<file path="src/rtl/heartbeat_ctrl.sv">
// Board control block: key sync/debounce, stretched downstream reset,
// programmable slow clock with tick strobe, and a four-mode LED driver.

module hb_debounce #(
  parameter int DB_CYCLES = 500_000
) (
  input  logic clk,
  input  logic rst,
  input  logic key_raw_i,
  output logic db_o,
  output logic press_o
);
  localparam int CW = $clog2(DB_CYCLES + 1);

  logic          sync1_q, sync2_q, db_q, db_d, dly_q, press_q;
  logic [CW-1:0] cnt_q, cnt_d;
  logic          synced;

  assign synced = ~sync2_q;

  // The update lands on the DB_CYCLES-th consecutive mismatch, which gives
  // DB_CYCLES+2 edges from raw change to db_o including the synchroniser.
  always_comb begin
    db_d  = db_q;
    cnt_d = cnt_q;
    if (synced == db_q) begin
      cnt_d = '0;
    end else if (cnt_q == CW'(DB_CYCLES - 1)) begin
      db_d  = synced;
      cnt_d = '0;
    end else begin
      cnt_d = cnt_q + 1'b1;
    end
  end

  always_ff @(posedge clk or negedge rst) begin
    if (!rst) begin
      sync1_q <= 1'b1;
      sync2_q <= 1'b1;
      db_q    <= 1'b0;
      dly_q   <= 1'b0;
      press_q <= 1'b0;
      cnt_q   <= '0;
    end else begin
      sync1_q <= key_raw_i;
      sync2_q <= sync1_q;
      db_q    <= db_d;
      cnt_q   <= cnt_d;
      dly_q   <= db_q;
      press_q <= db_q & ~dly_q;
    end
  end

  assign db_o    = db_q;
  assign press_o = press_q;
endmodule

module heartbeat_ctrl #(
  parameter int CLK_HZ    = 50_000_000,
  parameter int TICK_HZ   = 1,
  parameter int NUM_LEDS  = 10,
  parameter int NUM_KEYS  = 2,
  parameter int DB_CYCLES = 500_000,
  parameter int RST_HOLD  = 16
) (
  input  logic                clk,
  input  logic                rst,
  input  logic [NUM_KEYS-1:0] key,
  output logic [NUM_LEDS-1:0] ledr,
  output logic                clk_slow,
  output logic                tick,
  output logic                rst_out,
  output logic [1:0]          mode,
  output logic [NUM_KEYS-1:0] key_db,
  output logic [NUM_KEYS-1:0] key_press
);
  localparam int HALF   = CLK_HZ / (2 * TICK_HZ);
  localparam int DIV_W  = $clog2(HALF);
  localparam int HOLD_W = $clog2(RST_HOLD + 1);

  logic [DIV_W-1:0]    div_q, div_d;
  logic                clk_slow_q, clk_slow_d, tick_q, tick_d;
  logic [HOLD_W-1:0]   hold_q, hold_d;
  logic                rst_out_q, rst_out_d;
  logic [1:0]          mode_q, mode_d;
  logic [NUM_LEDS-1:0] chase_q, chase_d, ledr_q, ledr_d;
  logic                div_wrap;

  hb_debounce #(.DB_CYCLES(DB_CYCLES)) u_db [NUM_KEYS-1:0] (
    .clk       (clk),
    .rst       (rst),
    .key_raw_i (key),
    .db_o      (key_db),
    .press_o   (key_press)
  );

  always_comb begin
    div_wrap   = (div_q == DIV_W'(HALF - 1));
    div_d      = div_wrap ? '0 : div_q + 1'b1;
    clk_slow_d = clk_slow_q ^ div_wrap;
    tick_d     = div_wrap;

    hold_d    = key_press[0] ? HOLD_W'(RST_HOLD)
              : (hold_q != '0) ? hold_q - 1'b1 : '0;
    rst_out_d = (hold_d != '0);

    // Soft reset takes priority over a same-cycle mode step.
    mode_d = mode_q;
    if (key_press[1]) mode_d = mode_q + 2'd1;
    if (key_press[0]) mode_d = 2'd0;

    // Chase advances on the same edge clk_slow toggles.
    chase_d = chase_q;
    if (div_wrap && mode_q == 2'd2) chase_d = {chase_q[NUM_LEDS-2:0], chase_q[NUM_LEDS-1]};
    if (key_press[0]) chase_d = NUM_LEDS'(1);

    ledr_d = '0;
    case (mode_q)
      2'd0: for (int i = 0; i < NUM_LEDS; i++) ledr_d[i] = i[0] ? ~clk_slow_q : clk_slow_q;
      2'd1: ledr_d = {NUM_LEDS{clk_slow_q}};
      2'd2: ledr_d = chase_q;
      default: begin
        ledr_d[NUM_KEYS-1:0] = key_db;
        ledr_d[NUM_LEDS-1]   = clk_slow_q;
      end
    endcase
  end

  always_ff @(posedge clk or negedge rst) begin
    if (!rst) begin
      div_q      <= '0;
      clk_slow_q <= 1'b0;
      tick_q     <= 1'b0;
      hold_q     <= HOLD_W'(RST_HOLD);
      rst_out_q  <= 1'b1;
      mode_q     <= 2'd0;
      chase_q    <= NUM_LEDS'(1);
      ledr_q     <= '0;
    end else begin
      div_q      <= div_d;
      clk_slow_q <= clk_slow_d;
      tick_q     <= tick_d;
      hold_q     <= hold_d;
      rst_out_q  <= rst_out_d;
      mode_q     <= mode_d;
      chase_q    <= chase_d;
      ledr_q     <= ledr_d;
    end
  end

  assign ledr     = ledr_q;
  assign clk_slow = clk_slow_q;
  assign tick     = tick_q;
  assign rst_out  = rst_out_q;
  assign mode     = mode_q;
endmodule
</file>
<file path="config.mk">
export PLATFORM = ihp-sg13g2
export DESIGN_NAME = heartbeat_ctrl
export DESIGN_NICKNAME = d
export VERILOG_FILES = /design/src/rtl/heartbeat_ctrl.sv
export SDC_FILE = /design/constraint.sdc
export NUM_CORES = 1
export LEC_CHECK = 0
export BUFFER_PORTS_ARGS = -buffer_cell sg13g2_buf_2
export CAP_MARGIN = 5
export CORE_MARGIN = 20
export CORE_UTILIZATION = 60
export CTS_BUF_LIST = sg13g2_buf_2 sg13g2_buf_4 sg13g2_buf_8
export DETAILED_ROUTE_END_ITERATION = 8
export PLACE_DENSITY = 0.82
export RECOVER_POWER = 25
export SLEW_MARGIN = 20
export SYNTH_ARGS = -nofsm -noshare
export SYNTH_HDL_FRONTEND = slang
export SYNTH_SLANG_ARGS = --single-unit
</file>
<file path="constraint.sdc">
create_clock -name clk -period 3.4 [get_ports clk]
set_clock_uncertainty 0.1 [all_clocks]
set_input_delay 0 -clock clk [delete_from_list [all_inputs] [get_ports clk]]
set_output_delay 0 -clock clk [all_outputs]
set_load 0.05 [all_outputs]
</file>
### Yosys cells after proc, flatten, opt, wreduce, memory -nomap -nowiden

Index checks and enable logic that the tools add are counted.

| cells by class | value |
|---|---|
| equality and inequality tests | 7 |
| reduce and logical (&&, ||, !) cells | 8 |
| multiplexer cells | 14 |
| add/sub/neg operators | 5 |
| bitwise operators | 10 |

Operators with widths:

| cell | count |
|---|---|
| 19-bit two-way mux | 4 |
| 19-bit by 1-bit adder with 19-bit output (second input constant) | 2 |
| 19-bit equality test (second input constant) | 2 |
| 25-bit by 1-bit adder with 25-bit output (second input constant) | 1 |
| 25-bit equality test (second input constant) | 1 |
| 25-bit two-way mux | 1 |
| 7-bit one-hot mux with 3 select lines | 1 |
| 10-bit two-way mux | 2 |
| 5-bit two-way mux | 2 |
| 5-bit nonzero test | 2 |
| 1-bit inverter | 7 |
| 2-bit one-hot mux with 3 select lines | 1 |
| 5-bit by 1-bit subtractor with 5-bit output (second input constant) | 1 |
| 2-bit two-way mux | 2 |
| 2-bit AND reduction | 2 |
| 2-bit nonzero test | 2 |
| 2-bit by 1-bit adder with 2-bit output (second input constant) | 1 |
| 1-bit AND | 2 |
| 1-bit equality test | 2 |
| 2-bit by 1-bit equality test with 1-bit output (second input constant) | 1 |
| 2-bit equality test (second input constant) | 1 |
| 2-bit logical NOT | 1 |
| 1-bit one-hot mux with 2 select lines | 1 |
| 1-bit logical AND | 1 |
| 1-bit bitwise XOR | 1 |

| storage, ports and cells | value |
|---|---|
| bits in registers | 103 |
| output and inout bits | 19 |
| input bits | 4 |
| word-level logic and storage cells | 64 |

### Longest topological paths before layout

Gate-level depths: netlist of the first run.

| logic depth | value |
|---|---|
| depth in word-level cells | 4 |
| mapped depth | 8 |
| depth with buffers taken out | 5 |

### Cells and area by module

Synthesis of the first run repeated with hierarchy kept, for this count alone.

| second synthesis, totals | value |
|---|---|
| cell total of the unflattened synthesis | 442 |
| area, all modules | 8471.4 sq um |

Modules (own cells, without submodules):

| module | sequential area each (sq um) | area each (sq um) | cells each | times used |
|---|---|---|---|---|
| heartbeat_ctrl | 2694.4 | 4396.3 | 224 | 1 |
| hb_debounce | 1175.7 | 2037.6 | 109 | 2 |

### Least setup slack after synthesis of the first run

OpenSTA, ideal clock, no wires.

| path | value |
|---|---|
| kind | reg-to-reg |
| from | reg div_q[1] |
| to | reg div_q[21] |
| clock period less this slack | 1280 ps |
| arrival time | 1056 ps |
| path buffers | 1 |
| path slack | 2120 ps |
| data required time | 3176 ps |
| stages on the path, launching flop included | 7 |
| library setup time | 124 ps |
| cell sequence | dfrbpq_1 -> nand4_1 -> buf_4 -> nor4_2 -> nand2_2 -> or3_1 -> a21oi_1 |

| between the ends | value |
|---|---|
| longest elaborated chain between the ends | 2 |
| elaborated cells on any way between the ends | 3 |
| classes of those cells | add/sub (1); eq/ne (1); mux (1) |

Ends and longest elaborated chain:

| what | line | RTL |
|---|---|---|
| start: declaration | 81 | `logic [DIV_W-1:0] div_q, div_d;` |
| start signal: assignment | 140 | `div_q <= div_d;` |
| 25-bit by 1-bit adder with 25-bit output or 25-bit equality test (tied branches) | 99, 98 |  |
| 25-bit two-way mux (*) | 99 | `div_d = div_wrap ? '0 : div_q + 1'b1;` |
| net div_d[21] | 81 |  |

Mark *: on every way through the listed nets, which the timed path passes. The rest lies on a longest branch.
A chain may end at the register's enable or synchronous reset.

### Final worst setup path of the first run

| path | value |
|---|---|
| from | reg div_q[0] |
| to | reg chase_q[3] |

| between the ends | value |
|---|---|
| longest elaborated chain between the ends | 3 |

Ends and longest elaborated chain:

| what | line | RTL |
|---|---|---|
| 25-bit equality test | 98 | `div_wrap = (div_q == DIV_W'(HALF - 1));` |
| 1-bit logical AND | 114 | `if (div_wrap && mode_q == 2'd2) chase_d = {chase_q[NUM_LEDS-2:0], chase_q[NUM_LEDS-1]};` |
| 2-bit nonzero test (no source line) | n/a |  |
| end signal: assignment | 146 | `chase_q <= chase_d;` |
| end: declaration | 86 | `logic [NUM_LEDS-1:0] chase_q, chase_d, ledr_q, ledr_d;` |

Every way passes these cells.

==> impl_metrics.toml, run 1 <==
[global_routing]
antenna_found_initial = 0
grt_first_pass_wirelength_um = 18700
grt_pass1_vias = 3169
grt_overflow = 0
grt_max_degree = 17
grt.total_usage_pct = 6.49

[final_layout]
final_nets = 486
final_cell_area_mm2 = 0.00901
final_cell_mix = "dfrbpq_1, nor2_1, xnor2_1"
stdcell_count = 489
drive_gt1_share_pct = 8.59
antenna_cells = 0
final_common_cell = "dfrbpq_1"
synthToLayoutAreaGrowth_pct = 8.76

[floorplanning]
initial_utilization_pct = 62.4
die_x_um = 158
fp.dieH_um = 158
io_pins = 23
taps = 0
core-area_mm2 = 0.0133
fp-row-count = 30
dieArea_mm2 = 0.0248

[cts]
cts.sinks = 103
clk_path_buf_depth = 2
clk_latency_ns = 0.33
cts_root_buffer = "buf_4"
h-tree-depth = 4
cts_inserted_buffers = 17
tritoncts = "done"
cts.clk_slew.worst_paths_ns = 0.04

[power_and_ir_drop]
p_per_area_mw_per_mm2 = 256
p_leak_nw = 318
peakVddDrop_v = 0.00300

[yosys]
syn-cell-area_mm2 = 0.00829
syn_avg_cell_area_um2 = 19.3
postSynthNetCount = 434
synth_comb_area_leader = "simple AND/OR/NAND/NOR gates"
seq_area_frac_synth_pct = 60.9
synth_compound_area_share_pct = 4.38
ys_ff_latch = 103
synth_cells = 430
synth.mux.area_fraction_pct = 1.09
yosys_warnings = 1
synthFlopType = "dfrbpq_1"
synthSimpleGateAreaFrac_pct = 20.1
synth_xor_area_share_pct = 10.5
ys_types = 28

[sta]
fin_crit_sh_pct = 50.0
setup-tns-final_ns = 0
fanout_violations = 1
finalCriticalPeriod_ns = 1.70
fmax_mhz = 588
slew_viol_final = 0
tightest_slew_ns = 0.420
max-slew-margin-rel_pct = 83.2
finalHoldViolCount = 0
rsz0062_at_grt = "false"
setup_violations = 0

[routing]
vias_per_cell = 6.29
drt_iter0_drc = 163
wl_per_cell_um = 22.7
via_count = 3078
ant_nets = 0
wl_um = 11100
drt_pass1_iterations = 4
drt_drc_violations_left = 0

[run]
maxCapViolCount = 0

[worst_setup_path]
cp-start-kind = "register"
cp_slowest_cell = "nand4_1"
critPathKind = "reg -> reg"
path_cells = "nand4_1 > nor4_2 > and3_1 > buf_1 > nand3_1 > a21oi_1"
cp_max_fo = 8
end_kind = "register"
cpPeakStageDelay_ns = 0.34
worst_ep_arrival_time_ns = 1.81
cp.required_ns = 3.51

[place]
dp_cells = 460
gp_congestion = 0.476
placed_cell_area_mm2 = 0.00853
port_buffers = 22
dp_hpwl_um = 8110

[worst_hold_path]
hp-class = "in -> reg"

[outcome]
violations = "fanout limit"
outcome = "finished, violations left"
==> power by group <==
group | switching, mW | total [mW] | internal (mW)
logic | 0.0220 | 0.0317 | 0.00965
clock network | 0.280 | 0.643 | 0.363
registers | 0.00434 | 1.63 | 1.63
total | 0.306 | 2.31 | 2.00
==> cell usage after synthesis, types with 3 or more instances <==
library cell,count,area share (%)
mux2_1,5,1.1
dfrbpq_1,103,61
o21ai_1,10,1.1
nand3b_1,3,0.46
nor2b_1,5,0.55
and2_1,6,0.66
or2_1,3,0.33
nor2_1,63,5.5
nor3_1,6,0.66
xnor2_1,33,5.8
a21o_1,5,0.77
nand3_1,24,2.6
or3_1,4,0.61
nand2b_1,4,0.44
nand4_1,14,1.8
a21oi_1,23,2.5
buf_1,15,1.3
xor2_1,27,4.7
inv_1,18,1.2
and4_1,3,0.53
nor4_1,13,1.7
and3_1,3,0.46
nand2_1,31,2.7
==> registers in the layout (all words and copies together), names as in the netlist <==
register      cells
chase_q          10
clk_slow          1
div_q            25
hold_q            5
ledr             10
mode              2
rst_out           1
tick              1
u_db.cnt_q       38
u_db.db_o         2
u_db.dly_q        2
u_db.press_o      2
u_db.sync1_q      2
u_db.sync2_q      2
==> area by class of cell <==
| class | count | area (um2) |
|---|---|---|
| Fill cell | 588 | 4270 |
| Timing Repair Buffer | 52 | 441 |
| Multi-Input combinational cell | 290 | 2990 |
| Sequential cell | 103 | 5050 |
| Clock inverter | 9 | 49.0 |
| Inverter | 18 | 98.0 |
| Clock buffer | 17 | 392 |
==> worst max-delay path: cells and delay by family (launching register included) <==
family | cells | cell delay (ns)
compound gates | 1 | 0.09
flops | 1 | 0.23
buf+inv | 1 | 0.21
simple gates | 4 | 0.93
==> per-stage QoR <==
stage | power, mW | hold WS [ns] | setup WS, ns | utilization [%]
3_3_place_gp | 1.68 | 0.00828 | 1.81 | 64.2
3_5_place_dp | 1.68 | 0.00953 | 1.73 | 64.2
5_1_grt | 2.36 | 0.00471 | 1.58 | 67.9
6_report | 2.31 | 0.0259 | 1.70 | 67.9
2_1_floorplan | 1.66 | -0.0492 | 2.12 | -
4_1_cts | 2.32 | 0.0150 | 1.72 | 67.9
==> kinds of logic after synthesis <==
group | after synthesis
AND/OR/NAND/NOR | 187
flip-flops | 103
XOR/XNOR | 60
buffers and inverters | 37
AO/OA/AOI/OAI | 38
multiplexers | 5
==> timing repair <==
action / 4_1_cts / 5_1_grt
hold buffers: 3 / 0
endpoints found under the hold margin: 8 / 0
setup buffers: 0 / 0
resized for setup: 0 / 0
==> layer usage <==
layer	vias up	GRT usage (%)	routed length (um)
Metal4	2	0	201
Metal3	50	9.93	4610
Metal5	-	0	1
Metal2	1399	16.8	6280
Metal1	1627	-	-
==> final timing paths <==
check / end / from / slack [ns] / cells after the start
max reg2reg: chase_q[3]$_DFFE_PN0P_ / div_q[0]$_DFF_PN0_ / 1.70 / 6
min in group asynchronous: u_db[1].cnt_q[8]$_DFF_PN0_ / rst / 0.26 / 2
max: chase_q[3]$_DFFE_PN0P_ / div_q[0]$_DFF_PN0_ / 1.70 / 6
min: u_db[1].sync1_q$_DFF_PN1_ / key[1] / 0.03 / 3
min reg2reg: u_db[1].sync2_q$_DFF_PN1_ / u_db[1].sync1_q$_DFF_PN1_ / 0.10 / 0
max in group asynchronous: chase_q[7]$_DFFE_PN0P_ / rst / 2.00 / 6
No activity file was read; power rests on OpenSTA's default activity.
==> run 2: changes to the inputs <==
- ABC_AREA: default -> 1
- clock period: 3.4 -> 1.7 ns (I/O delays scaled with it)
==> run 2 against run 1 <==
The flow finishes with violations (fanout limit, setup timing); global-route usage up 0.88 points; core utilization up 3.8 points; wire length up 17%; clock power up 100%; flip-flop and latch count unchanged; fmax down 5.7%; synthesized cell count up 8.4%; non-clock buffer count up 50.
==> impl_metrics.toml, run 2 <==
[routing]
top_layer = "Metal5"
drt_pass1_iterations = 4
drt_iter0_drc = 244
drt_drc_violations_left = 0
wl_metal3_um = 4900
wl_um = 13000
metal2_length_um = 7250
vias_per_cell = 6.09
via_count = 3577
route.metal4.wl_um = 748
ant_nets = 0
wl_per_cell_um = 22.1

[yosys]
postSynthNetCount = 470
synth_top_area_share_pct = 62.1
ys_ff_latch = 103
synthTopCellsByArea = "dfrbpq_1, nand2_1, nor3_1"
synth_cells = 466
post-synth-top-count-cell = "dfrbpq_1"
seq_area_frac_synth_pct = 62.1
yosysTopAreaCell = "dfrbpq_1"
ys_types = 26
yosys_warnings = 1
synthFlopType = "dfrbpq_1"
syn_avg_cell_area_um2 = 17.4
syn-cell-area_mm2 = 0.00812
synthTopCellsByCount = "dfrbpq_1, inv_1, nand2_1"

[global_routing]
grt.total_usage_pct = 7.37
grt_max_degree = 17
grt_first_pass_wirelength_um = 20600
grt_pass1_vias = 3415
grt_overflow = 0
antenna_found_initial = 0

[final_layout]
synthToLayoutAreaGrowth_pct = 16.2
top_register = "u_db.cnt_q"
stdcell_count = 587
drive_gt1_share_pct = 16.5
final_common_cell = "dfrbpq_1"
largest_register_ffs = 38
final_nets = 584
final_cell_mix = "dfrbpq_1, inv_1, buf_1"
n_fill_cell = 560
top_regs = "u_db.cnt_q (38), div_q (25)"
antenna_cells = 0

[floorplanning]
fp-row-count = 30
io_pins = 23
dieArea_mm2 = 0.0244
taps = 0
core-area_mm2 = 0.0132
initial_utilization_pct = 61.6
die_x_um = 156
fp.dieH_um = 156

[place]
port_buffers = 22
gp_congestion = 0.472
place_worst_setup_slack_ns = -0.0836
dp_hpwl_um = 8720
dp_cells = 519

[power_and_ir_drop]
p_leak_nw = 294
p_per_area_mw_per_mm2 = 490
power_mw = 4.62
peakVddDrop_v = 0.00775

[sta]
setup_ws_ns = -0.104
finalCriticalPeriod_ns = 1.80
fin_crit_sh_pct = 106
finalHoldViolCount = 0
slew_viol_final = 0
max-slew-margin-rel_pct = 90.7
fanout_violations = 1
rsz0062_at_grt = "true"
setup_violations = 7
fmax_mhz = 554
tightest_slew_ns = 0.233

[cts]
clk_latency_ns = 0.33
cts_root_buffer = "buf_4"
clk_path_buf_depth = 2
tritoncts = "done"
cts.sinks = 103
cts.clk_slew.worst_paths_ns = 0.04
cts_inserted_buffers = 17
h-tree-depth = 4

[worst_setup_path]
cp_common_cell = "nor2b_2"
regToRegSetupSlack_ns = -0.10
cpPeakStageDelay_ns = 0.21
cp.required_ns = 1.80
endpoint = "u_db[0].cnt_q[18]$_DFF_PN0_"
reg2reg_depth = 13
crit_start = "u_db[0].cnt_q[1]$_DFF_PN0_"
path_cells = "nand3_1 > nor2b_2 > nand2_2 > nor2b_2 > nand3_1 > nor2b_2 > nand2_2 > nor2b_2 > nand3_1 > nor3_2 > buf_1 > nand4_1 > a21oi_1"
critPathKind = "reg -> reg"
cp_slowest_cell = "nor3_2"
worst_ep_arrival_time_ns = 1.90
rr_startpoint = "u_db[0].cnt_q[1]$_DFF_PN0_"
cp-start-kind = "register"
r2r-end = "u_db[0].cnt_q[18]$_DFF_PN0_"
end_kind = "register"
cp_max_fo = 5

[outcome]
violations = "fanout limit, setup timing"
outcome = "finished, violations left"

[worst_hold_path]
hp-class = "in -> reg"
worstHoldStart = "key[0]"

[run]
maxCapViolCount = 0
-- run 2: cell count changes after synthesis, sizes merged, moves of 6 or more --
cell   before  now
nand3      24   16
buf        19    7
nand4      14    8
o21ai      10   16
nor2b       5   14
xor2       27    6
a21oi      23   13
inv        18   71
nand2      33   69
xnor2      33   12
nor3        7   50
-- run 2: cell type report --
type	instances	area [um2]	area share (%)
Clock inverter	9	49.0	0.519
Timing Repair Buffer	102	816	8.65
Multi-Input combinational cell	285	2730	28.9
Clock buffer	17	392	4.15
Sequential cell	103	5060	53.6
Inverter	71	392	4.15
-- run 2: layer usage --
| metal | vias to the layer above | global-route usage [%] |
|---|---|---|
| Metal1 | 1814 | - |
| Metal2 | 1620 | 20.6 |
| Metal3 | 139 | 10.1 |
| Metal4 | 4 | 0.0190 |
| Metal5 | - | 0 |
-- run 2: worst min path at each step --
stage / to / slack, ns / cells past startpoint
5_1_grt: u_db[0].sync1_q$_DFF_PN1_ / 0.003 / 3
6_report: u_db[0].sync1_q$_DFF_PN1_ / 0.03 / 3
4_1_cts: u_db[1].sync1_q$_DFF_PN1_ / 0.02 / 3
3_3_place_gp: u_db[0].sync1_q$_DFF_PN1_ / 0.01 / 2
3_5_place_dp: u_db[1].sync1_q$_DFF_PN1_ / 0.01 / 2
2_1_floorplan: u_db[0].sync1_q$_DFF_PN1_ / -0.05 / 1
-- run 2: timing repair --
action	in CTS	in global routing
endpoints found under the setup margin	8	26
pin swaps	6	17
hold buffers	3	0
gates cloned	0	0
endpoints found under the hold margin	6	0
setup buffers	26	19
gates resized for setup	3	29
-- run 2: logic make-up (layout without fill, tap and decap cells) --
group	count (synthesis)	count (layout)	share of synthesized area, %
AO/OA/AOI/OAI	30	30	3.40
flip-flops	103	103	62.1
XOR/XNOR	18	18	3.22
multiplexers	2	2	0.447
AND/OR/NAND/NOR	235	235	25.4
buffers and inverters	78	199	5.41
-- run 2: power breakdown --
| part | total (mW) | internal [mW] | switching (mW) |
|---|---|---|---|
| Sequential | 3.26 | 3.25 | 0.00589 |
| Clock | 1.29 | 0.726 | 0.567 |
| Combinational | 0.0716 | 0.0204 | 0.0511 |
-- run 2: worst max-delay path, delay by kind of cell, from the launching register on --
family,cells,cell delay [ns]
and+or+nand+nor,11,1.17
DFF,1,0.20
AOI/OAI and AO/OA,1,0.09
buffers and inverters,1,0.11
-- run 2: metrics by stage --
stage | area, um2 | TNS (ns) | util (%) | hold WS, ns
final | 9440 | -0.336 | 71.6 | 0.0324
after global routing | 9440 | -1.93 | 71.6 | 0.00320
after CTS | 9230 | 0 | 70.1 | 0.0184
after detailed placement | 8540 | -0.240 | 64.9 | 0.00963
after global placement | 8540 | 0 | 64.9 | 0.0124
after floorplan | 8120 | 0 | - | -0.0492
==> run 3: changes to the inputs <==
- ABC_AREA: 1 -> 0
- TNS_END_PERCENT: default -> 1
==> run 3 against run 2 <==
The run ends with fanout limit unresolved; fmax up 14%; design area down 3.7%; die area up 1.5%; wire length down 13%; combinational power down 7.5%; power down 0.14%; worst hold slack worse by 0.0036 ns; critical path depth down 8; flip-flop and latch count unchanged; critical path type unchanged.
==> impl_metrics.toml, run 3 (same netlist as run 1, synthesis figures left out) <==
[floorplanning]
fp.dieH_um = 158
initial_utilization_pct = 62.4
die_x_um = 158
core-area_mm2 = 0.0133
io_pins = 23
fp-row-count = 30
dieArea_mm2 = 0.0248
taps = 0

[place]
port_buffers = 22
gp_congestion = 0.479
dp_hpwl_um = 8350

[worst_setup_path]
critPathKind = "reg -> reg"
cp.buffers_inverters = 0
cp_common_cell = "nand4_1"
path_cells = "nand4_1 > nor4_1 > nand4_1 > xor2_1 > nor2_1"
cp_max_fo = 5
cp.required_ns = 1.82
end_kind = "register"
cpPeakStageDelay_ns = 0.41
path_delay_family = "simple AND/OR/NAND/NOR gates"
cp_slowest_cell = "nor4_1"
worst_ep_arrival_time_ns = 1.69
regToRegSetupSlack_ns = 0.12
cp-start-kind = "register"

[final_layout]
final_common_cell = "dfrbpq_1"
top_register = "u_db.cnt_q"
synthToLayoutAreaGrowth_pct = 9.68
antenna_cells = 0
n_fill_cell = 601
final_cell_mix = "dfrbpq_1, nor2_1, buf_1"
final_nets = 495
top_regs = "u_db.cnt_q (38), div_q (25)"
drive_gt1_share_pct = 9.04
largest_register_ffs = 38

[global_routing]
grt_pass1_vias = 3104
grtUsagemetal3_pct = 9.65
grt_busiest_layer = "Metal2"
grt_max_degree = 17
antenna_found_initial = 0
grt_first_pass_wirelength_um = 18800
grt.total_usage_pct = 6.60
grt_overflow = 0
grt_use_metal2_pct = 17.7
metal4_usage_pct = 0

[power_and_ir_drop]
clkPwrFrac_pct = 27.9
swShare_pct = 13.4
p_leak_nw = 311
p_per_area_mw_per_mm2 = 508
seq_power_share_pct = 70.6
pwr-share-comb_pct = 1.4
p_switching_uw = 617
intPower_mw = 4.00
peakVddDrop_v = 0.00658

[cts]
cts.sinks = 103
cts.clk_slew.worst_paths_ns = 0.04
cts-resized-gates = 0
h-tree-depth = 4
cts_root_buffer = "buf_4"
clk_path_buf_depth = 2
clk_latency_ns = 0.34
cts_inserted_buffers = 17
tritoncts = "done"

[routing]
drt_drc_violations_left = 0
vias_per_cell = 6.21
wl_per_cell_um = 22.7
via_count = 3091
drt_pass1_iterations = 4
ant_nets = 0
wl_um = 11300
drt_iter0_drc = 174

[sta]
fanout_violations = 1
max-slew-margin-rel_pct = 84.9
fmax_mhz = 635
rsz0062_at_grt = "false"
setup_violations = 0
slew_viol_final = 0
tightest_slew_ns = 0.378
finalHoldViolCount = 0
setup-tns-final_ns = 0
finalCriticalPeriod_ns = 1.58
hold_ws_ns = 0.0288
fin_crit_sh_pct = 92.7

[outcome]
violations = "fanout limit"
outcome = "finished, violations left"

[run]
maxCapViolCount = 0

[worst_hold_path]
hp-class = "in -> reg"
==> run 3: layout make-up <==
class                           instances  area, um2  area share [%]
Multi-Input combinational cell        290       2990            32.9
Clock inverter                          9       49.0           0.539
Sequential cell                       103       5050            55.5
Inverter                               18       98.0            1.08
Clock buffer                           17        392            4.31
Timing Repair Buffer                   61        517            5.69
==> run 3: final timing paths <==
check / startpoint / end / depth (start not counted)
worst max-delay path: div_q[0]$_DFF_PN0_ / div_q[14]$_DFF_PN0_ / 5
worst min-delay path: key[0] / u_db[0].sync1_q$_DFF_PN1_ / 3
worst max register to register: div_q[0]$_DFF_PN0_ / div_q[14]$_DFF_PN0_ / 5
worst min register to register: u_db[1].sync1_q$_DFF_PN1_ / u_db[1].sync2_q$_DFF_PN1_ / 0
max in group asynchronous: rst / u_db[1].cnt_q[8]$_DFF_PN0_ / 5
min in group asynchronous: rst / div_q[13]$_DFF_PN0_ / 2
==> run 3: worst reg2reg max path, delay by kind of cell, from the launching register on <==
family | cells | stage delay [ns]
xor+xnor | 1 | 0.14
simple gates | 4 | 0.99
flops | 1 | 0.22
==> run 3: power by group through the flow <==
stage | clock network [mW] | logic [mW] | registers (mW)
global route | 1.40 | 0.0743 | 3.26
global placement | 0 | 0.0625 | 3.30
CTS | 1.32 | 0.0688 | 3.26
detailed placement | 0 | 0.0644 | 3.30
floorplan | 0 | 0.0170 | 3.30
finish | 1.29 | 0.0662 | 3.26
==> run 3: per-layer routing <==
metal	vias to the layer above	share of wire [%]	wire length [um]
Metal4	2	2.1	242
Metal5	-	0	0
Metal2	1382	58	6520
Metal3	61	40	4550
Metal1	1646	-	-
==> run 3: through the flow <==
stage          worst slack (ns)  std cells  area (um2)  util, %  total power, mW
3_5_place_dp              0.137        469        8610     64.8             3.36
3_3_place_gp              0.269        469        8610     64.8             3.36
6_report                  0.124        498        9090     68.4             4.62
4_1_cts                   0.124        498        9100     68.5             4.65
5_1_grt                  0.0266        498        9090     68.4             4.73
2_1_floorplan             0.420        430        8290        -             3.31
==> run 3: timing repair <==
action                                 in CTS  in global routing
endpoints found under the hold margin      10                  0
setup buffers                               0                  0
hold buffers                                3                  0
